--- src/rtl/ccr_flag_controller.sv ---
// Condition-code register {N,C,Z}: per-opcode flag commit, same-cycle bypass for
// conditional jumps, jump-taken flag clear, and a shadow stack for interrupt save/RTI.
module ccr_flag_controller #(
   parameter int DEPTH = 2,
   parameter int PW    = 1
) (
   input  logic       clk,
   input  logic       rst,
   input  logic       ex_valid,
   input  logic       stall,
   input  logic [3:0] aluControl,
   input  logic [2:0] alu_flag,
   input  logic       jmp_en,
   input  logic [1:0] jmp_type,
   input  logic       int_save,
   input  logic       rti_restore,
   output logic [2:0] ccr,
   output logic [2:0] eff_flag,
   output logic       jump_taken,
   output logic       stack_ovf,
   output logic       stack_unf
);

   localparam logic [3:0] OP_NOT  = 4'b0001;
   localparam logic [3:0] OP_ADD  = 4'b0010;
   localparam logic [3:0] OP_SUB  = 4'b0100;
   localparam logic [3:0] OP_AND  = 4'b0101;
   localparam logic [3:0] OP_OR   = 4'b0110;
   localparam logic [3:0] OP_INC  = 4'b0111;
   localparam logic [3:0] OP_DEC  = 4'b1000;
   localparam logic [3:0] OP_CLRC = 4'b1001;
   localparam logic [3:0] OP_SETC = 4'b1010;
   localparam logic [3:0] OP_SHL  = 4'b1011;
   localparam logic [3:0] OP_SHR  = 4'b1100;

   localparam logic [1:0] J_Z   = 2'b00;
   localparam logic [1:0] J_N   = 2'b01;
   localparam logic [1:0] J_C   = 2'b10;

   localparam logic [PW:0] CNT_ONE  = (PW+1)'(1);
   localparam logic [PW:0] CNT_FULL = (PW+1)'(DEPTH);

   logic             upd;
   logic [2:0]       wr_mask;
   logic [2:0]       wr_val;
   logic             cond;
   logic [2:0]       clr_mask;
   logic [2:0]       normal_next;

   // cnt carries one extra bit so that "full" (cnt==DEPTH) is distinguishable from empty
   logic [PW:0]           cnt;
   logic [PW:0]           cnt_dec;
   logic [DEPTH-1:0][2:0] stack;
   logic [2:0]            pop_val;
   logic                  full;
   logic                  empty;
   logic                  push_ok;
   logic                  push_drop;
   logic                  pop_ok;
   logic                  pop_drop;

   assign upd = ex_valid & ~stall;

   always_comb begin
      wr_mask = 3'b000;
      wr_val  = 3'b000;
      case (aluControl)
         OP_ADD, OP_SUB, OP_INC, OP_DEC, OP_SHL, OP_SHR: begin
            wr_mask = 3'b111;
            wr_val  = alu_flag;
         end
         OP_NOT, OP_AND, OP_OR: begin
            wr_mask = 3'b101;
            wr_val  = alu_flag;
         end
         OP_SETC: begin
            wr_mask = 3'b010;
            wr_val  = 3'b010;
         end
         OP_CLRC: begin
            wr_mask = 3'b010;
            wr_val  = 3'b000;
         end
         default: begin
            wr_mask = 3'b000;
            wr_val  = 3'b000;
         end
      endcase
      if (!upd) wr_mask = 3'b000;
   end

   assign eff_flag = (ccr & ~wr_mask) | (wr_val & wr_mask);

   always_comb begin
      cond     = 1'b1;
      clr_mask = 3'b000;
      case (jmp_type)
         J_Z: begin
            cond     = eff_flag[0];
            clr_mask = 3'b001;
         end
         J_N: begin
            cond     = eff_flag[2];
            clr_mask = 3'b100;
         end
         J_C: begin
            cond     = eff_flag[1];
            clr_mask = 3'b010;
         end
         default: begin
            cond     = 1'b1;
            clr_mask = 3'b000;
         end
      endcase
   end

   assign jump_taken  = jmp_en & upd & cond;
   assign normal_next = jump_taken ? (eff_flag & ~clr_mask) : eff_flag;

   // A simultaneous save and restore cancels out: neither touches the stack
   assign full      = (cnt == CNT_FULL);
   assign empty     = (cnt == '0);
   assign push_ok   = ~stall & int_save & ~rti_restore & ~full;
   assign push_drop = ~stall & int_save & ~rti_restore &  full;
   assign pop_ok    = ~stall & rti_restore & ~int_save & ~empty;
   assign pop_drop  = ~stall & rti_restore & ~int_save &  empty;
   assign cnt_dec   = cnt - CNT_ONE;

   always_comb begin
      pop_val = 3'b000;
      for (int i = 0; i < DEPTH; i++) begin
         if (cnt_dec == (PW+1)'(i)) pop_val = stack[i];
      end
   end

   always_ff @(posedge clk) begin
      if (rst) begin
         ccr       <= 3'b000;
         cnt       <= '0;
         stack     <= '0;
         stack_ovf <= 1'b0;
         stack_unf <= 1'b0;
      end else if (!stall) begin
         ccr <= pop_ok ? pop_val : normal_next;
         if (push_ok) begin
            for (int i = 0; i < DEPTH; i++) begin
               if (cnt == (PW+1)'(i)) stack[i] <= ccr;
            end
            cnt <= cnt + CNT_ONE;
         end else if (pop_ok) begin
            cnt <= cnt_dec;
         end
         if (push_drop) stack_ovf <= 1'b1;
         if (pop_drop)  stack_unf <= 1'b1;
      end
   end

endmodule

--- config.mk ---
export PLATFORM = ihp-sg13g2
export DESIGN_NAME = ccr_flag_controller
export DESIGN_NICKNAME = d
export VERILOG_FILES = /design/src/rtl/ccr_flag_controller.sv
export SDC_FILE = /design/constraint.sdc
export NUM_CORES = 1
export LEC_CHECK = 0
export BUFFER_PORTS_ARGS = -buffer_cell sg13g2_buf_2
export CAP_MARGIN = 15
export CORE_MARGIN = 22
export CORE_UTILIZATION = 40
export CTS_BUF_LIST = sg13g2_buf_16
export DETAILED_ROUTE_END_ITERATION = 8
export MAX_ROUTING_LAYER = Metal4
export PLACE_DENSITY = 0.65
export REMOVE_ABC_BUFFERS = 1
export SLEW_MARGIN = 30
export SYNTH_ARGS = -nofsm -noshare
export SYNTH_HDL_FRONTEND = slang
export SYNTH_SLANG_ARGS = --single-unit
--- constraint.sdc ---
create_clock -name clk -period 1.08 [get_ports clk]
set_input_delay 0.108 -clock clk [delete_from_list [all_inputs] [get_ports clk]]
set_output_delay 0.108 -clock clk [all_outputs]
set_load 0.005 [all_outputs]
==> results.sh, run 1 <==
export IMPL_grt_pass1_wl_um=7160
export IMPL_p_clk_frac=0.380
export IMPL_die_area_um2=12600
export IMPL_seqPwrFrac=0.473
export IMPL_synthToLayoutAreaGrowth_pct=32.7
export IMPL_syn_area_um2=1860
export IMPL_hpwl_um=3570
export IMPL_insertion_delay_ns=0.12
export IMPL_final_common_cell="buf_2"
export IMPL_drv_fanout=0
export IMPL_power_frac_comb=0.147
export IMPL_antenna_found_initial=0
export IMPL_clock_path_buffers=2
export IMPL_cp_max_fo=5
export IMPL_utilization=0.568
export IMPL_drc=0
export IMPL_grt_overflow_total=0
export IMPL_grt_max_degree=9
export IMPL_peakVddDrop_mv=3.04
export IMPL_cts_tree="built"
export IMPL_htreeDepth=1
export IMPL_ys_ff_latch=13
export IMPL_start_kind="input port"
export IMPL_skew_ns=0.000869
export IMPL_cts_sinks=13
export IMPL_via_per_inst=5.85
export IMPL_coreArea_um2=4350
export IMPL_synth_area_per_cell_um2=13.5
export IMPL_n_tap_cell=0
export IMPL_rsz0062_at_grt="true"
export IMPL_mostFrequentLayoutCells="buf_2 (22), buf_1 (20), a21oi_1 (16)"
export IMPL_grt_usage=0.0715
export IMPL_start_util=0.428
export IMPL_nets=211
export IMPL_synth_warnings=1
export IMPL_cts_made_buffers=3
export IMPL_num_rows=17
export IMPL_worstPathRequired_ns=0.97
export IMPL_arrival_ns=0.96
export IMPL_p_sw_uw=261
export IMPL_clkSlewWorstSetupHoldPaths_ns=0.02
export IMPL_status="completed"
export IMPL_max_cap_viol_count=0
export IMPL_finalMaxSlewViolations=0
export IMPL_p_per_area_nw_per_um2=587
export IMPL_vias=1134
export IMPL_multiInputGateArea_um2=1080
export IMPL_place_congestion=0.642
export IMPL_swShare=0.181
export IMPL_whs_ns=0.174
export IMPL_final_instance_count_excl_fill=194
export IMPL_die_y_um=112
export IMPL_seqCellArea_um2=637
export IMPL_io_buffers=24
export IMPL_cts_root_buf="buf_16"
export IMPL_boundaryPins=25
export IMPL_drive_gt1_frac=0.186
export IMPL_fill_cells=257
export IMPL_leakagePower_uw=0.131
export IMPL_grt_pass1_vias=1192
export IMPL_dr_pass1_iters=4
export IMPL_synthCells=138
export IMPL_path_class="in2out"
export IMPL_die_w_um=112
export IMPL_cp_end_kind="primary output"
export IMPL_yosysSeqAreaShare=0.342
export IMPL_fin_crit_ns=1.07
export IMPL_finalSetupViolations=0
export IMPL_place_ws_ns=-0.0516
export IMPL_final_setup_tns_ns=0
export IMPL_routed_wirelength_um=4330
export IMPL_hold_path_class="in2reg"
export IMPL_drt_iter0_markers=77
export IMPL_fin_ws_ns=0.00795
export IMPL_fin_crit_sh=0.993
export IMPL_numPlacedInstances=190
export IMPL_yosysUniqueCellTypes=26
export IMPL_n_antenna_cell=0
export IMPL_finalHoldViolCount=0
export IMPL_wire_per_inst_um=22.3
export IMPL_antenna_left=0
export IMPL_max_slew_margin_rel=0.925
export IMPL_fmax_mhz=933
export IMPL_tightest_slew_ns=0.189
export IMPL_post_cts_setup_buffers=0
export IMPL_p_int_uw=1190
through the flow:
step / total power [uW] / instance area, um2
floorplan: 782 / 1830
global placement: 874 / 2220
detailed placement: 881 / 2220
CTS: 1440 / 2380
global route: 1500 / 2470
finish: 1450 / 2470
kinds of logic (layout without fill, tap and decap cells):
kind of cell / count (synthesis) / in the layout / synth area share
multiplexers: 2 / 2 / 0.0195
AND/OR/NAND/NOR: 68 / 68 / 0.324
AO/OA/AOI/OAI: 36 / 36 / 0.200
other: 1 / 13 / 0.00390
XOR/XNOR: 3 / 3 / 0.0234
flip-flops: 13 / 13 / 0.342
buffers and inverters: 15 / 59 / 0.0877
state kept, by name (all words and copies together) (netlist names):
| name | flops |
|---|---|
| cnt | 2 |
| stack_ovf | 1 |
| ccr | 3 |
| stack | 6 |
| stack_unf | 1 |
Yosys cell counts (all sizes together):
cell type,count,area share
o21ai,4,0.019
tiehi,1,0.0039
a21oi,18,0.088
a22oi,6,0.035
inv,8,0.023
nor2,11,0.043
nor3,6,0.033
a221oi,3,0.023
buf,7,0.064
dfrbpq,13,0.34
nand2b,9,0.044
or2,2,0.0097
a21o,5,0.034
xnor2,3,0.023
nand3,8,0.039
nand4,2,0.012
nand3b,3,0.020
mux2,2,0.019
nor2b,9,0.044
and2,5,0.024
and4,1,0.0078
nand2,12,0.047
power by group through the flow:
stage | Sequential (uW) | Combinational, uW | Clock (uW)
2_1_floorplan | 687 | 95.2 | 0
3_3_place_gp | 690 | 184 | 0
3_5_place_dp | 690 | 191 | 0
4_1_cts | 686 | 196 | 560
5_1_grt | 687 | 238 | 578
6_report | 686 | 213 | 550
path summary, 6_finish.rpt:
kind,start,endpoint,slack [ns],depth (start not counted)
min reg2reg,stack_unf$_SDFFE_PP0P_,stack_unf$_SDFFE_PP0P_,0.29,2
max reg2reg,cnt[1]$_SDFFE_PP0P_,ccr[1]$_SDFFE_PP0N_,0.17,5
min,rst,stack[0]$_SDFFE_PP0P_,0.17,2
max,aluControl[3],jump_taken,0.008,8
timing repair:
action,CTS,global route
gates resized for setup,5,9
hold buffers,0,0
setup endpoints to repair,1,4
pin swaps,6,11
hold endpoints to repair,0,0
per-layer routing:
layer | up-vias | wire length, um | track usage
Metal1 | 586 | - | -
Metal2 | 513 | 2380 | 0.132
Metal3 | 35 | 1820 | 0.0799
Metal4 | 0 | 124 | 0
Metal5 | - | 0 | -
layout make-up:
cell class                      instances  share of cell area
Sequential cell                        13               0.258
Clock buffer                            3              0.0551
Inverter                                8              0.0176
Multi-Input combinational cell        109               0.436
Clock inverter                          1             0.00220
Timing Repair Buffer                   47               0.193
Tie cell                               13              0.0382
worst max-delay path, cell delays in order:
cell and delay (ns):
buf_8 0.06, nand2b_1 0.11, nand3_1 0.07, nand3_1 0.16, a21oi_1 0.12, nand2b_1 0.09
and4_1 0.15, buf_2 0.08
No activity file was read; power rests on OpenSTA's default activity.
==> run 2, diff against run 1 <==
==> constraint.sdc (replaced) <==
create_clock -name clk -period 1.08 [get_ports clk]
set_input_delay 0.108 -clock clk [delete_from_list [all_inputs] [get_ports clk]]
set_output_delay 0.108 -clock clk [all_outputs]
set_load 0.02 [all_outputs]
==> run 2 against run 1 <==
Against the previous run: the flow now finishes with violations (setup timing); worst setup slack got worse by 0.022 ns; sequential share of layout area down 0.43 points; sequential power is essentially flat; combinational power increased by 15%; worst hold slack worse by 0.0075 ns; non-clock buffer count is 3 lower; largest power group unchanged.
==> results.sh, run 2 (synthesis results as in run 1) <==
export IMPL_min_to="ccr[1]$_SDFFE_PP0N_"
export IMPL_crit_chain="buf_16, buf_8, nand2b_1, nand4_1, nand3_1, a221oi_1, buf_2, buf_8"
export IMPL_arrival_ns=0.99
export IMPL_die_w_um=112
export IMPL_boundaryPins=25
export IMPL_grt_pass1_vias=1147
export IMPL_crit_slowest_cell="a221oi_1"
export IMPL_finalSetupViolations=2
export IMPL_dr_pass1_iters=4
export IMPL_fmax_mhz=914
export IMPL_cp_end_kind="primary output"
export IMPL_r2r_start="cnt[1]$_SDFFE_PP0P_"
export IMPL_insertion_delay_ns=0.12
export IMPL_dr_wl_metal4_um=120
export IMPL_cts_made_buffers=3
export IMPL_cts_tree="built"
export IMPL_grt_pass1_wl_um=6890
export IMPL_status="finished, violations left"
export IMPL_start_util=0.428
export IMPL_wl_metal2_um=2430
export IMPL_rsz0062_at_grt="true"
export IMPL_hold_path_class="in2reg"
export IMPL_regMostFlops="stack"
export IMPL_clock_path_buffers=2
export IMPL_clkSlewWorstSetupHoldPaths_ns=0.02
export IMPL_utilization=0.577
export IMPL_p_per_area_nw_per_um2=589
export IMPL_wire_per_inst_um=23.5
export IMPL_routed_wirelength_um=4500
export IMPL_cts_root_buf="buf_16"
export IMPL_mostFrequentLayoutCells="buf_2 (19), a21oi_1 (16), buf_1 (16)"
export IMPL_tightest_slew_ns=0.197
export IMPL_n_tap_cell=0
export IMPL_max_slew_margin_rel=0.921
export IMPL_place_congestion=0.629
export IMPL_antenna_left=0
export IMPL_n_antenna_cell=0
export IMPL_place_area_um2=2180
export IMPL_die_y_um=112
export IMPL_place_ws_ns=-0.0625
export IMPL_finalMaxSlewViolations=0
export IMPL_fin_ws_ns=-0.0139
export IMPL_cp_common_cell="buf_8"
export IMPL_nets=208
export IMPL_largest_reg_flops=6
export IMPL_cts_hold_buf=0
export IMPL_r2r_end="ccr[1]$_SDFFE_PP0N_"
export IMPL_reg2reg_setup_slack_ns=0.09
export IMPL_grt_usage=0.0695
export IMPL_fin_crit_sh=1.01
export IMPL_fill_cells=261
export IMPL_cp_max_fo=5
export IMPL_start_kind="input port"
export IMPL_topRoutingLayerUsed="Metal4"
export IMPL_final_common_cell="buf_2"
export IMPL_hold_start="rst"
export IMPL_drive_gt1_frac=0.188
export IMPL_path_class="in2out"
export IMPL_die_area_um2=12600
export IMPL_leakagePower_uw=0.128
export IMPL_drv_fanout=0
export IMPL_violations="setup timing"
export IMPL_worstPathRequired_ns=0.97
export IMPL_cts_sinks=13
export IMPL_vias=1155
export IMPL_antenna_found_initial=0
export IMPL_via_per_inst=6.05
export IMPL_cpPeakStageDelay_ns=0.22
export IMPL_fin_area_um2=2510
export IMPL_fin_crit_ns=1.09
export IMPL_coreArea_um2=4350
export IMPL_worstHoldPathCells=2
export IMPL_grt_max_degree=9
export IMPL_rr_worst_depth=6
export IMPL_max_cap_viol_count=0
export IMPL_io_buffers=24
export IMPL_finalHoldViolCount=0
export IMPL_num_rows=17
export IMPL_hpwl_um=3470
export IMPL_top_regs="stack: 6 flops, ccr: 3 flops, cnt: 2 flops"
export IMPL_peakVddDrop_mv=12.2
export IMPL_synthToLayoutAreaGrowth_pct=34.9
export IMPL_drc=0
export IMPL_final_instance_count_excl_fill=191
export IMPL_htreeDepth=1
export IMPL_skew_ns=0.000598
export IMPL_numPlacedInstances=185
export IMPL_route_metal3_wl_um=1950
export IMPL_drt_iter0_markers=89
export IMPL_grt_overflow_total=0
## run 2: changes by cell type in the layout (fill, tap and decap cells not counted), sizes merged
| cell | change |
|---|---|
| buf | -3 |
## run 2: timing repair
item / in CTS / in global routing
hold endpoints to repair: 0 / 0
pin swaps: 11 / 12
gates resized for setup: 9 / 10
setup buffers: 0 / 2
setup endpoints to repair: 2 / 4
## run 2: final cells by class
type | instances | area, um2 | share of cell area
tie | 13 | 94.3 | 0.0376
sequential | 13 | 637 | 0.254
multi-input combinational | 109 | 1070 | 0.427
clock inverter | 1 | 5.44 | 0.00217
timing repair buffer | 44 | 523 | 0.208
clock buffer | 3 | 136 | 0.0542
inverter | 8 | 43.5 | 0.0173
## run 2: how the worst max path moves through the flow
stage | startpoint | end | slack [ns]
detailed placement | aluControl[2] | ccr[1]$_SDFFE_PP0N_ | -0.06
global route | stall | jump_taken | -0.09
finish | aluControl[2] | eff_flag[1] | -0.01
floorplan | aluControl[2] | ccr[1]$_SDFFE_PP0N_ | 0.005
CTS | aluControl[0] | jump_taken | 0.00006
global placement | aluControl[2] | ccr[1]$_SDFFE_PP0N_ | -0.07
## run 2: worst max-delay path: cells and delay by family
kind | cells | cell delay (ns)
simple gates | 3 | 0.33
compound gates | 1 | 0.22
buf+inv | 4 | 0.33
## run 2: layer usage
metal,GRT usage,up-vias
Metal2,0.132,541
Metal5,-,-
Metal4,0,0
Metal1,-,581
Metal3,0.0750,33
## run 2: per-stage QoR
step                hold WS [ns]  total power (uW)  TNS (ns)
finish                     0.167              1480   -0.0230
global route               0.176              1530    -0.183
CTS                        0.161              1450         0
detailed placement         0.276               887    -0.123
global placement           0.274               882    -0.110
floorplan                  0.161               794         0
## run 2: report_power, final
part / internal [uW] / switching (uW)
registers: 673 / 11.9
clock network: 407 / 144
logic: 121 / 122
total: 1200 / 278
==> run 3, diff against run 2 <==
--- a/config.mk
+++ b/config.mk
@@ -14,6 +14,7 @@
 export MAX_ROUTING_LAYER = Metal4
 export PLACE_DENSITY = 0.65
 export REMOVE_ABC_BUFFERS = 1
+export SKIP_CTS_REPAIR_TIMING = 1
 export SLEW_MARGIN = 30
 export SYNTH_ARGS = -nofsm -noshare
 export SYNTH_HDL_FRONTEND = slang
==> constraint.sdc (replaced) <==
create_clock -name clk -period 1.1 [get_ports clk]
set_input_delay 0.11 -clock clk [delete_from_list [all_inputs] [get_ports clk]]
set_output_delay 0.11 -clock clk [all_outputs]
set_load 0.02 [all_outputs]
==> run 3 against run 2 <==
Against the previous run: the flow now finishes without violations; highest routed layer unchanged; design area shrank 0.22%; sequential power shrank 2%; largest power group unchanged; flip-flop and latch count is the same; core utilization shrank 0.13 points; register-to-register slack gained 0.03 ns; sequential share of layout area grew 0.055 points; largest cell class unchanged; die area is the same; combinational power shrank 4%; worst hold slack lost 0.0081 ns; critical path depth is the same.
==> results.sh, run 3 (synthesis results as in run 1) <==
export IMPL_wire_per_inst_um=22.6
export IMPL_boundaryPins=25
export IMPL_grt_pass1_wl_um=6940
export IMPL_final_common_cell="buf_2"
export IMPL_start_util=0.428
export IMPL_fill_cells=268
export IMPL_rsz0062_at_grt="true"
export IMPL_path_class="in2out"
export IMPL_drt_iter0_markers=53
export IMPL_peakVddDrop_mv=4.69
export IMPL_crit_slowest_cell="a221oi_1"
export IMPL_clock_path_buffers=2
export IMPL_insertion_delay_ns=0.12
export IMPL_seqCellArea_um2=637
export IMPL_num_rows=17
export IMPL_drive_gt1_frac=0.199
export IMPL_dr_pass1_iters=4
export IMPL_multiInputGateArea_um2=1070
export IMPL_mostFrequentLayoutCells="buf_2 (20), a21oi_1 (16), buf_1 (15)"
export IMPL_vias=1113
export IMPL_synthToLayoutAreaGrowth_pct=34.6
export IMPL_cp_max_fo=8
export IMPL_cp_end_kind="primary output"
export IMPL_grt_pass1_vias=1182
export IMPL_largest_reg_flops=6
export IMPL_n_antenna_cell=0
export IMPL_io_buffers=24
export IMPL_crit_chain="buf_4, nand2b_1, xnor2_1, a21o_1, a221oi_1, nand3_1, and4_1, buf_8"
export IMPL_grt_overflow_total=0
export IMPL_tightest_slew_ns=0.195
export IMPL_max_cap_viol_count=0
export IMPL_cts_root_buf="buf_16"
export IMPL_start_kind="input port"
export IMPL_antenna_found_initial=0
export IMPL_hpwl_um=3500
export IMPL_leakagePower_uw=0.129
export IMPL_status="completed"
export IMPL_finalHoldViolCount=0
export IMPL_crit_family="simple AND/OR/NAND/NOR gates"
export IMPL_regMostFlops="stack"
export IMPL_clkSlewWorstSetupHoldPaths_ns=0.02
export IMPL_skew_ns=0.000452
export IMPL_drv_fanout=0
export IMPL_die_y_um=112
export IMPL_arrival_ns=0.97
export IMPL_p_per_area_nw_per_um2=576
export IMPL_cpPeakStageDelay_ns=0.16
export IMPL_utilization=0.576
export IMPL_antenna_left=0
export IMPL_place_congestion=0.652
export IMPL_cts_tree="built"
export IMPL_fmax_mhz=922
export IMPL_drc=0
export IMPL_max_slew_margin_rel=0.922
export IMPL_via_per_inst=5.83
export IMPL_worstPathRequired_ns=0.99
export IMPL_die_area_um2=12600
export IMPL_fin_crit_ns=1.08
export IMPL_fin_crit_sh=0.986
export IMPL_die_w_um=112
export IMPL_cts_made_buffers=3
export IMPL_fin_area_um2=2510
export IMPL_top_regs="stack: 6 flops, ccr: 3 flops, cnt: 2 flops"
export IMPL_htreeDepth=1
export IMPL_finalMaxSlewViolations=0
export IMPL_routed_wirelength_um=4310
export IMPL_grt_max_degree=9
export IMPL_hold_path_class="in2reg"
export IMPL_crit_buf_inv=2
export IMPL_grt_usage=0.0687
export IMPL_n_tap_cell=0
export IMPL_place_area_um2=2190
export IMPL_cts_sinks=13
export IMPL_finalSetupViolations=0
export IMPL_coreArea_um2=4350
export IMPL_nets=208
## run 3: report_power, final
group	switching [uW]	internal (uW)	total, uW
sequential	11.4	660	672
clock	139	400	538
combinational	118	116	234
## run 3: layout make-up
| cell class | instances | area share |
|---|---|---|
| Clock buffer | 3 | 0.0543 |
| Clock inverter | 1 | 0.00217 |
| Inverter | 8 | 0.0181 |
| Multi-Input combinational cell | 109 | 0.428 |
| Sequential cell | 13 | 0.254 |
| Tie cell | 13 | 0.0377 |
| Timing Repair Buffer | 44 | 0.206 |
## run 3: routing by layer
metal	GRT usage	wire length, um	vias up
Metal4	0	149	0
Metal5	-	0	-
Metal2	0.126	2310	509
Metal1	-	-	580
Metal3	0.0773	1850	24
## run 3: worst paths after layout
| kind | from | to | slack, ns | cells past startpoint |
|---|---|---|---|---|
| worst max-delay path | aluControl[0] | jump_taken | 0.02 | 8 |
| worst min-delay path | rst | ccr[1]$_SDFFE_PP0N_ | 0.16 | 2 |
| worst max register to register | cnt[1]$_SDFFE_PP0P_ | ccr[1]$_SDFFE_PP0N_ | 0.12 | 5 |
| worst min register to register | stack_ovf$_SDFFE_PP0P_ | stack_ovf$_SDFFE_PP0P_ | 0.28 | 2 |
## run 3: stage by stage
step | TNS [ns] | worst slack, ns | power (uW) | instances | hold WS [ns]
6_report | 0 | 0.0159 | 1440 | 191 | 0.159
5_1_grt | -0.160 | -0.0531 | 1490 | 191 | 0.162
4_1_cts | -0.0407 | -0.0407 | 1410 | 190 | 0.153
3_5_place_dp | -0.105 | -0.0683 | 872 | 186 | 0.276
3_3_place_gp | -0.0329 | -0.0264 | 866 | 186 | 0.276
2_1_floorplan | 0 | 0.0225 | 780 | 143 | 0.163
